## src/rtl/hash_avalon_pkg.sv

```systemverilog
// Shared definitions for the hash Avalon-MM slave: register map, STATUS/CTRL
// bit positions, FSM state encoding and a byte-lane merge helper.
package hash_avalon_pkg;

    localparam int unsigned REG_LEN    = 0;
    localparam int unsigned REG_DATA   = 1;
    localparam int unsigned REG_STATUS = 2;
    localparam int unsigned REG_CTRL   = 3;
    localparam int unsigned REG_CLEAR  = 4;
    localparam int unsigned REG_DIGEST = 16;

    localparam int ST_BUSY      = 0;
    localparam int ST_READY     = 1;
    localparam int ST_FULL      = 2;
    localparam int ST_EMPTY     = 3;
    localparam int ST_OVF       = 4;
    localparam int ST_ERR       = 5;
    localparam int ST_IRQ_EN    = 6;
    localparam int ST_LEVEL_LSB = 8;

    localparam int CTRL_START  = 0;
    localparam int CTRL_FLUSH  = 1;
    localparam int CTRL_IRQ_EN = 2;

    typedef enum logic [1:0] {
        IDLE = 2'd0,
        FEED = 2'd1,
        WAIT = 2'd2
    } state_e;

    function automatic logic [31:0] lane_merge(input logic [31:0] old_v,
                                               input logic [31:0] wdata,
                                               input logic [3:0]  be);
        logic [31:0] r;
        r = old_v;
        for (int b = 0; b < 4; b++) begin
            if (be[b]) r[8*b +: 8] = wdata[8*b +: 8];
        end
        return r;
    endfunction

endpackage

```

## src/rtl/hash_msg_fifo.sv

```systemverilog
// Synchronous 32-bit message FIFO with flush; a push while full is accepted
// when a pop happens in the same cycle.
module hash_msg_fifo #(
    parameter int DEPTH = 16
) (
    input  logic                       clk,
    input  logic                       rst_n,
    input  logic                       push_i,
    input  logic [31:0]                wdata_i,
    input  logic                       pop_i,
    input  logic                       flush_i,
    output logic [31:0]                rdata_o,
    output logic                       full_o,
    output logic                       empty_o,
    output logic [$clog2(DEPTH):0]     level_o
);
    localparam int AW = $clog2(DEPTH);

    logic [31:0]   mem_q [DEPTH];
    logic [AW-1:0] wr_ptr_q, wr_ptr_d;
    logic [AW-1:0] rd_ptr_q, rd_ptr_d;
    logic [AW:0]   count_q, count_d;
    logic          do_push, do_pop;

    assign empty_o = (count_q == '0);
    assign full_o  = (count_q == (AW+1)'(DEPTH));
    assign level_o = count_q;
    assign rdata_o = mem_q[rd_ptr_q];

    assign do_pop  = pop_i && !empty_o;
    assign do_push = push_i && (!full_o || do_pop);

    always_comb begin
        wr_ptr_d = wr_ptr_q;
        rd_ptr_d = rd_ptr_q;
        count_d  = count_q;
        if (flush_i) begin
            wr_ptr_d = '0;
            rd_ptr_d = '0;
            count_d  = '0;
        end else begin
            if (do_push) wr_ptr_d = wr_ptr_q + AW'(1);
            if (do_pop)  rd_ptr_d = rd_ptr_q + AW'(1);
            if (do_push && !do_pop) count_d = count_q + (AW+1)'(1);
            if (!do_push && do_pop) count_d = count_q - (AW+1)'(1);
        end
    end

    always_ff @(posedge clk or negedge rst_n) begin
        if (!rst_n) begin
            wr_ptr_q <= '0;
            rd_ptr_q <= '0;
            count_q  <= '0;
        end else begin
            wr_ptr_q <= wr_ptr_d;
            rd_ptr_q <= rd_ptr_d;
            count_q  <= count_d;
        end
    end

    // Storage carries no reset; only occupied slots are ever observed.
    always_ff @(posedge clk) begin
        if (do_push && !flush_i) mem_q[wr_ptr_q] <= wdata_i;
    end

endmodule

```

## src/rtl/hash_avalon_slave.sv

```systemverilog
// Avalon-MM front end feeding a hash core from a message FIFO and capturing
// its digest. Optional `HASH_IRQ_EN adds a registered irq output.
module hash_avalon_slave #(
    parameter int FIFO_DEPTH   = 16,
    parameter int DIGEST_WORDS = 8,
    parameter int LEN_W        = 16,
    parameter int ADDR_W       = 5
) (
    input  logic                       clk,
    input  logic                       reset_n,
    input  logic [ADDR_W-1:0]          address,
    input  logic [31:0]                writedata,
    input  logic [3:0]                 byteenable,
    input  logic                       write,
    input  logic                       read,
    input  logic                       chipselect,
    output logic [31:0]                readdata,
    output logic                       core_start,
    output logic [LEN_W-1:0]           core_len_bits,
    output logic [31:0]                core_msg_data,
    output logic                       core_msg_valid,
    output logic                       core_msg_last,
    input  logic                       core_msg_ready,
    input  logic [32*DIGEST_WORDS-1:0] core_digest,
    input  logic                       core_digest_valid
`ifdef HASH_IRQ_EN
    ,
    output logic                       irq
`endif
);
    import hash_avalon_pkg::*;

    localparam int WL_W   = LEN_W - 4;
    localparam int DW_IDX = (DIGEST_WORDS > 1) ? $clog2(DIGEST_WORDS) : 1;
    localparam int LVL_W  = $clog2(FIFO_DEPTH) + 1;

    state_e            state_q, state_d;
    logic [LEN_W-1:0]  len_q, len_d;
    logic [WL_W-1:0]   words_left_q, words_left_d;
    logic              core_start_q, core_start_d;
    logic [LEN_W-1:0]  core_len_q, core_len_d;
    logic              hash_ready_q, hash_ready_d;
    logic              overflow_q, overflow_d;
    logic              error_q, error_d;
    logic              irq_en_q, irq_en_d;
    logic [31:0]       readdata_q, readdata_d;
    logic [31:0]       dig_q [DIGEST_WORDS];
    logic [31:0]       dig_d [DIGEST_WORDS];

    logic              wr, rd, wr_len, wr_data, wr_ctrl, wr_clear;
    logic              fifo_push, fifo_pop, fifo_flush, fifo_full, fifo_empty;
    logic [31:0]       fifo_rdata;
    logic [LVL_W-1:0]  fifo_level;
    logic [LEN_W:0]    len_round;
    logic              dig_hit;
    logic [31:0]       status, rdata_mux;

    assign wr       = chipselect && write;
    assign rd       = chipselect && read;
    assign wr_len   = wr && (address == ADDR_W'(REG_LEN));
    assign wr_data  = wr && (address == ADDR_W'(REG_DATA));
    assign wr_ctrl  = wr && (address == ADDR_W'(REG_CTRL));
    assign wr_clear = wr && (address == ADDR_W'(REG_CLEAR));

    assign core_msg_valid = (state_q == FEED) && !fifo_empty;
    assign core_msg_data  = core_msg_valid ? fifo_rdata : '0;
    assign core_msg_last  = (state_q == FEED) && (words_left_q == WL_W'(1));
    assign core_start     = core_start_q;
    assign core_len_bits  = core_len_q;
    assign readdata       = readdata_q;
    assign fifo_pop       = core_msg_valid && core_msg_ready;
    assign fifo_push      = wr_data;

    // Word count of the message, rounded up to whole 32-bit words.
    assign len_round = {1'b0, len_q} + (LEN_W+1)'(31);

    hash_msg_fifo #(.DEPTH(FIFO_DEPTH)) u_fifo (
        .clk     (clk),
        .rst_n   (reset_n),
        .push_i  (fifo_push),
        .wdata_i (lane_merge('0, writedata, byteenable)),
        .pop_i   (fifo_pop),
        .flush_i (fifo_flush),
        .rdata_o (fifo_rdata),
        .full_o  (fifo_full),
        .empty_o (fifo_empty),
        .level_o (fifo_level)
    );

    always_comb begin
        state_d      = state_q;
        len_d        = len_q;
        words_left_d = words_left_q;
        core_start_d = 1'b0;
        core_len_d   = core_len_q;
        hash_ready_d = hash_ready_q;
        overflow_d   = overflow_q;
        error_d      = error_q;
        irq_en_d     = irq_en_q;
        dig_d        = dig_q;
        fifo_flush   = 1'b0;

        if (wr_len) len_d = LEN_W'(lane_merge(32'(len_q), writedata, byteenable));
        if (wr_data && fifo_full && !fifo_pop) overflow_d = 1'b1;

        if (wr_ctrl) begin
`ifdef HASH_IRQ_EN
            irq_en_d = writedata[CTRL_IRQ_EN];
`endif
            if (writedata[CTRL_FLUSH]) begin
                if (state_q == IDLE) fifo_flush = 1'b1;
                else                 error_d    = 1'b1;
            end
            if (writedata[CTRL_START]) begin
                if (state_q == IDLE && len_q != '0) begin
                    state_d      = FEED;
                    core_start_d = 1'b1;
                    core_len_d   = len_q;
                    words_left_d = len_round[LEN_W:5];
                end else begin
                    error_d = 1'b1;
                end
            end
        end

        // CLEAR is applied before the digest capture so a coincident capture wins.
        if (wr_clear) begin
            hash_ready_d = 1'b0;
            overflow_d   = 1'b0;
            error_d      = 1'b0;
        end

        case (state_q)
            FEED: begin
                if (fifo_pop) begin
                    words_left_d = words_left_q - WL_W'(1);
                    if (words_left_q == WL_W'(1)) state_d = WAIT;
                end
            end
            WAIT: begin
                if (core_digest_valid) begin
                    for (int i = 0; i < DIGEST_WORDS; i++) dig_d[i] = core_digest[32*i +: 32];
                    hash_ready_d = 1'b1;
                    state_d      = IDLE;
                end
            end
            default: ;
        endcase
    end

    always_comb begin
        status                          = '0;
        status[ST_BUSY]                 = (state_q != IDLE);
        status[ST_READY]                = hash_ready_q;
        status[ST_FULL]                 = fifo_full;
        status[ST_EMPTY]                = fifo_empty;
        status[ST_OVF]                  = overflow_q;
        status[ST_ERR]                  = error_q;
        status[ST_IRQ_EN]               = irq_en_q;
        status[ST_LEVEL_LSB +: 8]       = 8'(fifo_level);

        dig_hit   = ((address >> 4) == ADDR_W'(1)) && ({1'b0, address[3:0]} < 5'(DIGEST_WORDS));
        rdata_mux = '0;
        if (address == ADDR_W'(REG_LEN))         rdata_mux = 32'(len_q);
        else if (address == ADDR_W'(REG_STATUS)) rdata_mux = status;
        else if (dig_hit)                        rdata_mux = dig_q[address[DW_IDX-1:0]];

        readdata_d = rd ? rdata_mux : readdata_q;
    end

    always_ff @(posedge clk or negedge reset_n) begin
        if (!reset_n) begin
            state_q      <= IDLE;
            len_q        <= '0;
            words_left_q <= '0;
            core_start_q <= 1'b0;
            core_len_q   <= '0;
            hash_ready_q <= 1'b0;
            overflow_q   <= 1'b0;
            error_q      <= 1'b0;
            irq_en_q     <= 1'b0;
            readdata_q   <= '0;
            for (int i = 0; i < DIGEST_WORDS; i++) dig_q[i] <= '0;
        end else begin
            state_q      <= state_d;
            len_q        <= len_d;
            words_left_q <= words_left_d;
            core_start_q <= core_start_d;
            core_len_q   <= core_len_d;
            hash_ready_q <= hash_ready_d;
            overflow_q   <= overflow_d;
            error_q      <= error_d;
            irq_en_q     <= irq_en_d;
            readdata_q   <= readdata_d;
            dig_q        <= dig_d;
        end
    end

`ifdef HASH_IRQ_EN
    logic irq_q;
    always_ff @(posedge clk or negedge reset_n) begin
        if (!reset_n) irq_q <= 1'b0;
        else          irq_q <= hash_ready_q && irq_en_q && !wr_clear;
    end
    assign irq = irq_q;
`endif

endmodule
```

## config.mk

```make
export PLATFORM = ihp-sg13g2
export DESIGN_NAME = hash_avalon_slave
export DESIGN_NICKNAME = d
export VERILOG_FILES = /design/src/rtl/hash_avalon_pkg.sv /design/src/rtl/hash_msg_fifo.sv /design/src/rtl/hash_avalon_slave.sv
export SDC_FILE = /design/constraint.sdc
export NUM_CORES = 1
export LEC_CHECK = 0
export ABC_AREA = 0
export BUFFER_PORTS_ARGS = -buffer_cell sg13g2_buf_2
export CORE_MARGIN = 20
export CORE_UTILIZATION = 40
export CTS_CLUSTER_SIZE = 4
export DETAILED_ROUTE_END_ITERATION = 16
export SLEW_MARGIN = 20
export SYNTH_ARGS = -nofsm -noshare
export SYNTH_HDL_FRONTEND = slang
export SYNTH_SLANG_ARGS = --single-unit
```

## constraint.sdc

```tcl
create_clock -name clk -period 1.6 [get_ports clk]
set_clock_uncertainty 0.15 [all_clocks]
set_input_delay 0.08 -clock clk [delete_from_list [all_inputs] [get_ports clk]]
set_output_delay 0.08 -clock clk [all_outputs]
set_load 0.01 [all_outputs]
```

==> qor.yml, run 1 <==
run_status:
  status: "complete, but fails checks"
  violations: "fanout limit, setup timing"
setup_path:
  path_buf_inv: 5
  cp.depth: 9
  rr_worst_depth: 9
  r2r_slack_ps: 50
  start_kind: "register"
  cp-end-kind: "output port"
  slowest_stage: "dfrbpq_2"
  crit_chain: "buf_16, buf_2, buf_16, mux4_1, o21ai_1, a21o_1, a21oi_2, buf_8, buf_2"
  path_class: "reg2out"
  worstPathRequired_ps: 1370
  crit_fanout: 7
  critical-path-top-delay-family: "buffers and inverters"
  cp.arrival_ps: 1660
  cpPeakStageDelay_ps: 230
detailed_routing:
  first_pass_iters: 5
  wire_per_inst_um: 36.0
  drc: 0
  wl_metal2_um: 101000
  vias_per_cell: 6.16
  drt_wl_total_um: 197000
  wl_metal3_um: 86600
  ant_nets: 0
  wl_metal4_um: 8850
  route.vias.total: 33670
  drt_iter0_markers: 2048
clock_tree:
  cts_buffer_depth: 4
  cts.sink_count: 863
  cts_tree: "built"
  cts_buffers: 265
  cts-root-buf: "buf_16"
  htree_num_levels: 5
  clk_latency_ps: 420
  clk_pin_slew_ps: 20
cells_and_area:
  nets: 5761
  diodes: 0
  drive_gt1_frac: 0.209
  fin_area_um2: 107000
  n_fill_cell: 8817
  syn_to_final_growth_pct: 42.1
  fin_cells: 5464
grt:
  grt_overflow: 0
  grt_pass1_vias: 34772
  grt_util_all_layers: 0.109
  grt_antenna_before_repair: 1
  grt_max_degree: 17
  grt_first_pass_wirelength_um: 281000
yosys:
  synth.distinct_cells: 40
  synth_comb_area_leader: "multiplexers"
  synth_area_um2: 75300
  ys_warn_count: 1
  synth_cells: 3484
  yosys.area.top_type: "dfrbpq_1"
  ys.flop_type: "dfrbpq_1"
  synthSimpleGateAreaFrac: 0.107
  synth-seq-cells: 863
  yosysTopAreaCellShare: 0.562
  ys_top_cells_by_count: "dfrbpq_1, o21ai_1, nand2_1, mux2_1, mux4_1"
  ys_top_cells_by_area: "dfrbpq_1, mux2_1, mux4_1"
  synth_compound_gate_area_share: 0.0886
  syn_avg_cell_area_um2: 21.6
  ys_seq_area_frac: 0.562
  synth_xor_area_frac: 0.00212
  synth.most_common_cell: "dfrbpq_1"
  synth.area.mux_share: 0.163
floorplan:
  ios: 387
  die_w_um: 474
  core_um2: 187000
  rows: 114
  well_tap_count: 0
  start_util: 0.403
  die_h_um: 474
  die_area_um2: 224000
power_and_ir_drop:
  power_density_nw_per_um2: 698
  vdd_ir_drop_max_v: 0.0390
  power_mw: 74.6
  p_leak_nw: 6110
timing:
  finalHoldViolations: 0
  final.min_clock_period_ps: 1890
  setup_viol: 38
  timing.setup.tns_ps: -7590
  relSlewSlack: 0.841
  drv_fanout: 1
  fin_crit_sh: 1.18
  max_slew.worst_pin.slew_ps: 397
  setup_slack_ps: -288
  drv_slew: 0
  clock.fmax_mhz: 530
  rsz0062_at_grt: "true"
placed_design:
  port_buffers: 386
  place_area_um2: 83200
  dp.cells: 4631
  dpl.hpwl_um: 130000
  gp_congestion: 0.612
min_path:
  hp-class: "in2reg"
  hold_depth: 7
run:
  max-cap-violations: 0
-- state kept, by name, indices dropped and copies added, names as in the netlist --
name,flops
u_fifo.mem_q,512
dig_q,256
readdata,32
core_len_bits,16
len_q,16
words_left_q,12
u_fifo.level_o,5
u_fifo.rd_ptr_q,4
u_fifo.wr_ptr_q,4
state_q,2
core_start,1
error_q,1
hash_ready_q,1
overflow_q,1
-- routing by layer --
metal | up-vias | track usage | share of wire
Metal5 | - | 0.000438 | 0.0019
Metal4 | 26 | 0.00571 | 0.045
Metal3 | 1055 | 0.176 | 0.44
Metal2 | 16087 | 0.264 | 0.51
Metal1 | 16502 | - | -
-- cell type report --
cell class	instances	area, um^2	area share
Sequential cell	863	42300	0.396
Multi-Input combinational cell	2216	27300	0.255
Timing Repair Buffer	1561	21000	0.196
Clock buffer	273	12400	0.116
Tie cell	512	3720	0.0348
Inverter	38	218	0.00204
Clock inverter	1	5.44	0.0000509
-- worst paths after layout --
kind / from / endpoint
worst max-delay path: u_fifo.rd_ptr_q[2]$_DFFE_PN0P_ / core_msg_data[5]
worst min-delay path: address[0] / error_q$_DFFE_PN0P_
worst max register to register: state_q[0]$_DFF_PN0_ / u_fifo.mem_q[3][10]$_DFFE_PP_
max in group asynchronous: reset_n / dig_q[224]$_DFFE_PN0P_
min in group asynchronous: reset_n / dig_q[59]$_DFFE_PN0P_
worst min register to register: u_fifo.mem_q[3][24]$_DFFE_PP_ / u_fifo.mem_q[3][24]$_DFFE_PP_
-- cells by family after synthesis --
logic type | count (synthesis)
flops | 863
xor+xnor | 11
mux | 504
simple gates | 984
compound gates | 717
buf+inv | 404
other cells | 1
-- cells in the final DEF (no fill, tap or decap), drive strengths merged, types with 33 or more instances in the layout --
master and count:
a21oi 65, mux2 349, nand3 49, inv 39, o21ai 611, tiehi 512, nor2b 33, or2 61
nand2 602, buf 1343, dfrbpq 863, dlygate4sd3 491, nor2 119, nand4 45, mux4 155
-- through the flow --
step / util / setup slack, ps / hold slack, ps
finish: 0.572 / -288 / 55.7
global route: 0.572 / -442 / -0.445
detailed placement: 0.445 / -106 / 123
CTS: 0.562 / -370 / 0.838
floorplan: - / 198 / 27.0
global placement: 0.445 / -66.4 / 120
-- report_power, final --
part	switching (mW)	total (mW)	internal, mW
Clock	9.20	33.9	24.7
Combinational	4.42	10.7	6.24
Sequential	0.224	30.0	29.8
-- repair_timing --
item                                    4_1_cts  5_1_grt
gates resized for setup                     152      209
setup buffers                                27       48
hold buffers                                490        3
hold endpoints to repair                    711        4
pin swaps                                    54       62
endpoints found under the setup margin      129      568
-- tightest hold or removal path, delay by kind of cell --
kind	cells	cell delay (ps)
buffers and inverters	2	190
and+or+nand+nor	4	260
AOI/OAI and AO/OA	1	70
Note: power is estimated with default switching activity, not from simulation.
==> run 2: changes to the inputs <==
--- a/config.mk
+++ b/config.mk
@@ -11,6 +11,7 @@
 export CORE_UTILIZATION = 40
 export CTS_CLUSTER_SIZE = 4
 export DETAILED_ROUTE_END_ITERATION = 16
+export PLACE_DENSITY = 0.64
 export SLEW_MARGIN = 20
 export SYNTH_ARGS = -nofsm -noshare
 export SYNTH_HDL_FRONTEND = slang
==> run 2 against run 1 <==
Against the previous run: non-clock buffer count increased by 68; critical path type unchanged; via count increased by 0.96%; first-iteration DRC count fell by 3.5%; die area unchanged; register-to-register slack worse by 200 ps; the run still ends with fanout limit, setup timing unresolved; clock power barely moved; largest power group unchanged; sequential share of layout area decreased by 2.3 points.
==> qor.yml, run 2 (synthesis gave the netlist of run 1 again) <==
timing:
  relSlewSlack: 0.843
  max_slew.worst_pin.slew_ps: 393
  drv_fanout: 1
  timing.setup.tns_ps: -20380
  clock.fmax_mhz: 526
  setup_slack_ps: -303
  final.min_clock_period_ps: 1900
  drv_slew: 0
  rsz0062_at_grt: "true"
  finalHoldViolations: 0
  fin_crit_sh: 1.19
  setup_viol: 429
power_and_ir_drop:
  power_density_nw_per_um2: 661
  p_leak_nw: 5910
  vdd_ir_drop_max_v: 0.0264
setup_path:
  worstSetupStartpoint: "u_fifo.rd_ptr_q[0]$_DFFE_PN0P_"
  cp.arrival_ps: 1670
  path_class: "reg2out"
  crit_fanout: 7
  cp-end-kind: "output port"
  r2r-end: "u_fifo.mem_q[12][12]$_DFFE_PP_"
  worstPathRequired_ps: 1370
  r2r_start: "u_fifo.level_o[3]$_DFFE_PN0P_"
  start_kind: "register"
  rr_worst_depth: 12
  r2r_slack_ps: -150
min_path:
  hold-path-endpoint: "readdata[6]$_DFFE_PN0P_"
  hold_depth: 5
  hp-class: "in2reg"
  hp-start: "address[2]"
cells_and_area:
  largest_register_ffs: 512
  fin_area_um2: 114000
  syn_to_final_growth_pct: 50.9
  regMostFlops: "u_fifo.mem_q"
  nets: 5829
  final_common_cell: "dfrbpq_1"
  n_fill_cell: 8094
  final_cell_mix: "dfrbpq_1, o21ai_1, tiehi"
  fin_cells: 5533
  drive_gt1_frac: 0.290
placed_design:
  gp_congestion: 0.617
  dp.cells: 4640
  dpl.hpwl_um: 129000
  place_area_um2: 83400
  port_buffers: 386
grt:
  grt_overflow: 0
  grt_first_pass_wirelength_um: 279000
  grt_util_all_layers: 0.109
  grt_max_degree: 17
  grt_pass1_vias: 34562
  grt_antenna_before_repair: 1
detailed_routing:
  drt_iter0_markers: 1976
  drt_wl_total_um: 203000
  vias_per_cell: 6.14
  ant_nets: 0
  drc: 0
  wl_metal2_um: 108000
  first_pass_iters: 5
  wire_per_inst_um: 36.6
  wl_metal3_um: 87000
  route.vias.total: 33992
  wl_metal4_um: 7240
clock_tree:
  clk_pin_slew_ps: 20
  cts_buffer_depth: 4
  cts_buffers: 265
  clk_latency_ps: 430
  cts_tree: "built"
  htree_num_levels: 5
  cts.sink_count: 863
  cts-root-buf: "buf_16"
floorplan:
  core_um2: 187000
  rows: 114
  well_tap_count: 0
  die_h_um: 474
  ios: 387
  start_util: 0.403
  die_w_um: 474
  die_area_um2: 224000
run_status:
  status: "complete, but fails checks"
  violations: "fanout limit, setup timing"
run:
  max-cap-violations: 0
run 2: cell count changes in the layout (fill, tap and decap cells not counted), sizes merged:
cell and delta:
buf +49, dlygate4sd3 +19, antennanp +1
run 2: worst max path at each step:
stage                                     endpoint  slack, ps  depth (start not counted)
finish                           core_msg_data[25]       -300                         10
detailed placement  u_fifo.mem_q[12][26]$_DFFE_PP_       -170                         10
CTS                              core_msg_data[27]       -380                          9
global placement    u_fifo.mem_q[12][21]$_DFFE_PP_       -140                         10
floorplan            u_fifo.mem_q[8][31]$_DFFE_PP_        200                         10
global route                      core_msg_data[7]       -510                          8
run 2: cell type report:
type	instances	area (um^2)	share of cell area
inverters	38	227	0.00200
diodes	1	5.44	0.0000479
multi-input cells	2216	28700	0.253
clock inverters	1	5.44	0.0000479
clock buffers	273	12400	0.109
flip-flops and latches	863	42300	0.372
tie cells	512	3720	0.0327
repair buffers	1629	26200	0.231
run 2: through the flow:
step           setup WS (ps)  power [mW]   util  hold WS [ps]
6_report                -303        75.0  0.608          80.4
3_5_place_dp            -167        38.9  0.447           123
3_3_place_gp            -142        38.9  0.447           120
5_1_grt                 -506        76.6  0.608          4.79
2_1_floorplan            198        35.9      -          27.0
4_1_cts                 -376        74.2  0.571        0.0175
run 2: per-layer routing:
layer / vias up / global-route usage / part of all wire
Metal4: 4 / 0.00293 / 0.036
Metal3: 969 / 0.175 / 0.43
Metal1: 16673 / - / -
Metal2: 16346 / 0.265 / 0.53
Metal5: - / 0 / 0.00039
run 2: worst max-delay path: stages, from the launching register on:
cell and delay, ps:
dfrbpq_2 240, buf_8 120, buf_1 80, nand2_2 50
buf_8 90, buf_2 80, nor2_2 30, o21ai_1 120
nand4_1 170, a21oi_2 140, buf_2 130
run 2: what timing repair did:
item | in CTS | in global routing
setup buffers | 70 | 73
resized for setup | 260 | 805
cloned | 0 | 0
hold buffers | 509 | 2
setup endpoints to repair | 218 | 551
pin swaps | 45 | 61
hold endpoints to repair | 691 | 5
run 2: power breakdown:
part,switching (mW),internal [mW]
clock,9.25,24.7
sequential,0.245,29.8
combinational,4.55,6.48
total,14.0,61.0
==> run 3: changes to the inputs <==
--- a/config.mk
+++ b/config.mk
@@ -12,6 +12,7 @@
 export CTS_CLUSTER_SIZE = 4
 export DETAILED_ROUTE_END_ITERATION = 16
 export PLACE_DENSITY = 0.64
+export RECOVER_POWER = 100
 export SLEW_MARGIN = 20
 export SYNTH_ARGS = -nofsm -noshare
 export SYNTH_HDL_FRONTEND = slang
==> run 3 against run 2 <==
Against the previous run: the run still ends with fanout limit, setup timing unresolved; non-clock buffer count did not move; register-to-register slack got worse by 110 ps; flip-flop and latch count did not move; sequential power barely moved; routed wire length about the same; worst setup slack better by 0.91 ps; critical path depth is the same; via count hardly changed; global-route usage did not move; clock-buffer cell count stayed put; power is essentially flat; critical path type unchanged; critical endpoint unchanged; largest cell class unchanged; highest routed layer unchanged.
==> qor.yml, run 3 (synthesis gave the netlist of run 1 again) <==
detailed_routing:
  drt_iter0_markers: 2096
  vias_per_cell: 6.14
  drc: 0
  route.vias.total: 33969
  wl_metal3_um: 86900
  highest_layer: "Metal5"
  wl_metal4_um: 7370
  ant_nets: 0
  wl_metal2_um: 108000
  drt_wl_total_um: 203000
  wire_per_inst_um: 36.6
  first_pass_iters: 5
min_path:
  hold_depth: 5
  hp-start: "chipselect"
  hp-class: "in2reg"
  hold-path-endpoint: "u_fifo.level_o[2]$_DFFE_PN0P_"
power_and_ir_drop:
  vdd_ir_drop_max_v: 0.0264
  power_density_nw_per_um2: 662
  power.internal_mw: 61.0
  clkPwrFrac: 0.453
  p_sw_frac: 0.187
  p_leak_nw: 5910
  power_switching_mw: 14.0
  seqPwrFrac: 0.401
  power_frac_comb: 0.147
setup_path:
  r2r-end: "u_fifo.mem_q[12][12]$_DFFE_PP_"
  crit_chain: "buf_8, buf_1, nand2_2, buf_8, buf_2, nor2_2, o21ai_1, nand4_1, a21oi_2, buf_2"
  cp.arrival_ps: 1670
  cpPeakStageDelay_ps: 240
  path_class: "reg2out"
  r2r_slack_ps: -260
  start_kind: "register"
  crit_fanout: 7
  cp-end-kind: "output port"
  rr_worst_depth: 12
  r2r_start: "u_fifo.level_o[3]$_DFFE_PN0P_"
  slowest_stage: "dfrbpq_2"
  worstPathRequired_ps: 1370
placed_design:
  place_area_um2: 83400
  port_buffers: 386
  dp_slack_ps: -167
  dpl.hpwl_um: 129000
  gp_congestion: 0.617
timing:
  drv_fanout: 1
  timing.hold.ws_ps: 73.3
  drv_slew: 0
  relSlewSlack: 0.848
  finalHoldViolations: 0
  clock.fmax_mhz: 526
  max_slew.worst_pin.slew_ps: 381
  setup_slack_ps: -302
  fin_crit_sh: 1.19
  final.min_clock_period_ps: 1900
  setup_viol: 767
  rsz0062_at_grt: "true"
cells_and_area:
  syn_to_final_growth_pct: 50.5
  utilization: 0.607
  fin_area_um2: 113000
  seq_area_um2: 42300
  regMostFlops: "u_fifo.mem_q"
  multiInputGateArea_um2: 28700
  nets: 5829
  final_common_cell: "dfrbpq_1"
  n_fill_cell: 8152
  largest_register_ffs: 512
  drive_gt1_frac: 0.276
  final_cell_mix: "dfrbpq_1, o21ai_1, tiehi"
floorplan:
  die_w_um: 474
  well_tap_count: 0
  start_util: 0.403
  ios: 387
  die_h_um: 474
  rows: 114
  core_um2: 187000
  die_area_um2: 224000
grt:
  grt_antenna_before_repair: 1
  grt_pass1_vias: 34562
  grt_first_pass_wirelength_um: 279000
  grt_max_degree: 17
  grt_util_all_layers: 0.109
  grt_overflow: 0
clock_tree:
  cts_buffer_depth: 4
  clk_latency_ps: 420
  cts_buffers: 265
  cts-root-buf: "buf_16"
  cts.sink_count: 863
  clk_pin_slew_ps: 20
  htree_num_levels: 5
  cts_tree: "built"
run_status:
  status: "complete, but fails checks"
  violations: "fanout limit, setup timing"
run:
  max-cap-violations: 0
run 3: cell types whose count changed in the layout (fill, tap and decap cells not counted):
cell,change
buf_8,-6
nor4_1,+1
nand2_2,-1
buf_2,-64
dfrbpq_2,-1
buf_4,-4
buf_1,+75
nor3_1,+1
dfrbpq_1,+1
nand2_1,+1
buf_16,-1
nor4_2,-1
nor3_2,-1
run 3: what timing repair did:
action / 4_1_cts / 5_1_grt
gates resized for setup: 260 / 805
gates cloned: 0 / 0
endpoints found under the hold margin: 691 / 5
hold buffers: 509 / 2
setup buffers: 70 / 73
pin swaps: 45 / 61
setup endpoints to repair: 218 / 551
run 3: worst max path at each step:
| stage | end | startpoint | cells past startpoint |
|---|---|---|---|
| after floorplan | u_fifo.mem_q[8][31]$_DFFE_PP_ | address[3] | 10 |
| after global placement | u_fifo.mem_q[12][21]$_DFFE_PP_ | address[4] | 10 |
| after detailed placement | u_fifo.mem_q[12][26]$_DFFE_PP_ | address[3] | 10 |
| after CTS | core_msg_data[27] | u_fifo.rd_ptr_q[2]$_DFFE_PN0P_ | 9 |
| after global routing | core_msg_data[7] | u_fifo.rd_ptr_q[2]$_DFFE_PN0P_ | 8 |
| final | core_msg_data[25] | u_fifo.rd_ptr_q[0]$_DFFE_PN0P_ | 10 |
run 3: critical path, delay by kind of cell (launching register included):
kind	cells	cell delay [ps]
and+or+nand+nor	3	250
buffers and inverters	5	500
AOI/OAI and AO/OA	2	260
DFF	1	240
run 3: cell type report:
class / count / share of cell area
clock buffer: 273 / 0.109
sequential: 863 / 0.373
timing repair buffer: 1629 / 0.229
inverter: 38 / 0.00200
clock inverter: 1 / 0.0000480
multi-input combinational: 2216 / 0.253
tie: 512 / 0.0328
antenna: 1 / 0.0000480
run 3: power groups by stage:
| stage | Clock, mW | Combinational [mW] | Sequential, mW |
|---|---|---|---|
| floorplan | 0 | 5.82 | 30.1 |
| global placement | 0 | 8.72 | 30.2 |
| detailed placement | 0 | 8.74 | 30.2 |
| CTS | 33.8 | 10.4 | 30.0 |
| global route | 35.0 | 11.6 | 30.1 |
| finish | 34.0 | 11.0 | 30.0 |
run 3: routing by layer:
layer	global-route usage	vias up
Metal1	-	16668
Metal2	0.265	16305
Metal3	0.175	981
Metal4	0.00293	15
Metal5	0	-
run 3: through the flow:
step | power, mW | setup TNS [ps] | instances
6_report | 75.0 | -96450 | 5533
3_3_place_gp | 38.9 | -4520 | 4638
3_5_place_dp | 38.9 | -8880 | 4640
4_1_cts | 74.2 | -16410 | 5466
5_1_grt | 76.6 | -195140 | 5533
2_1_floorplan | 35.9 | 0 | 3995
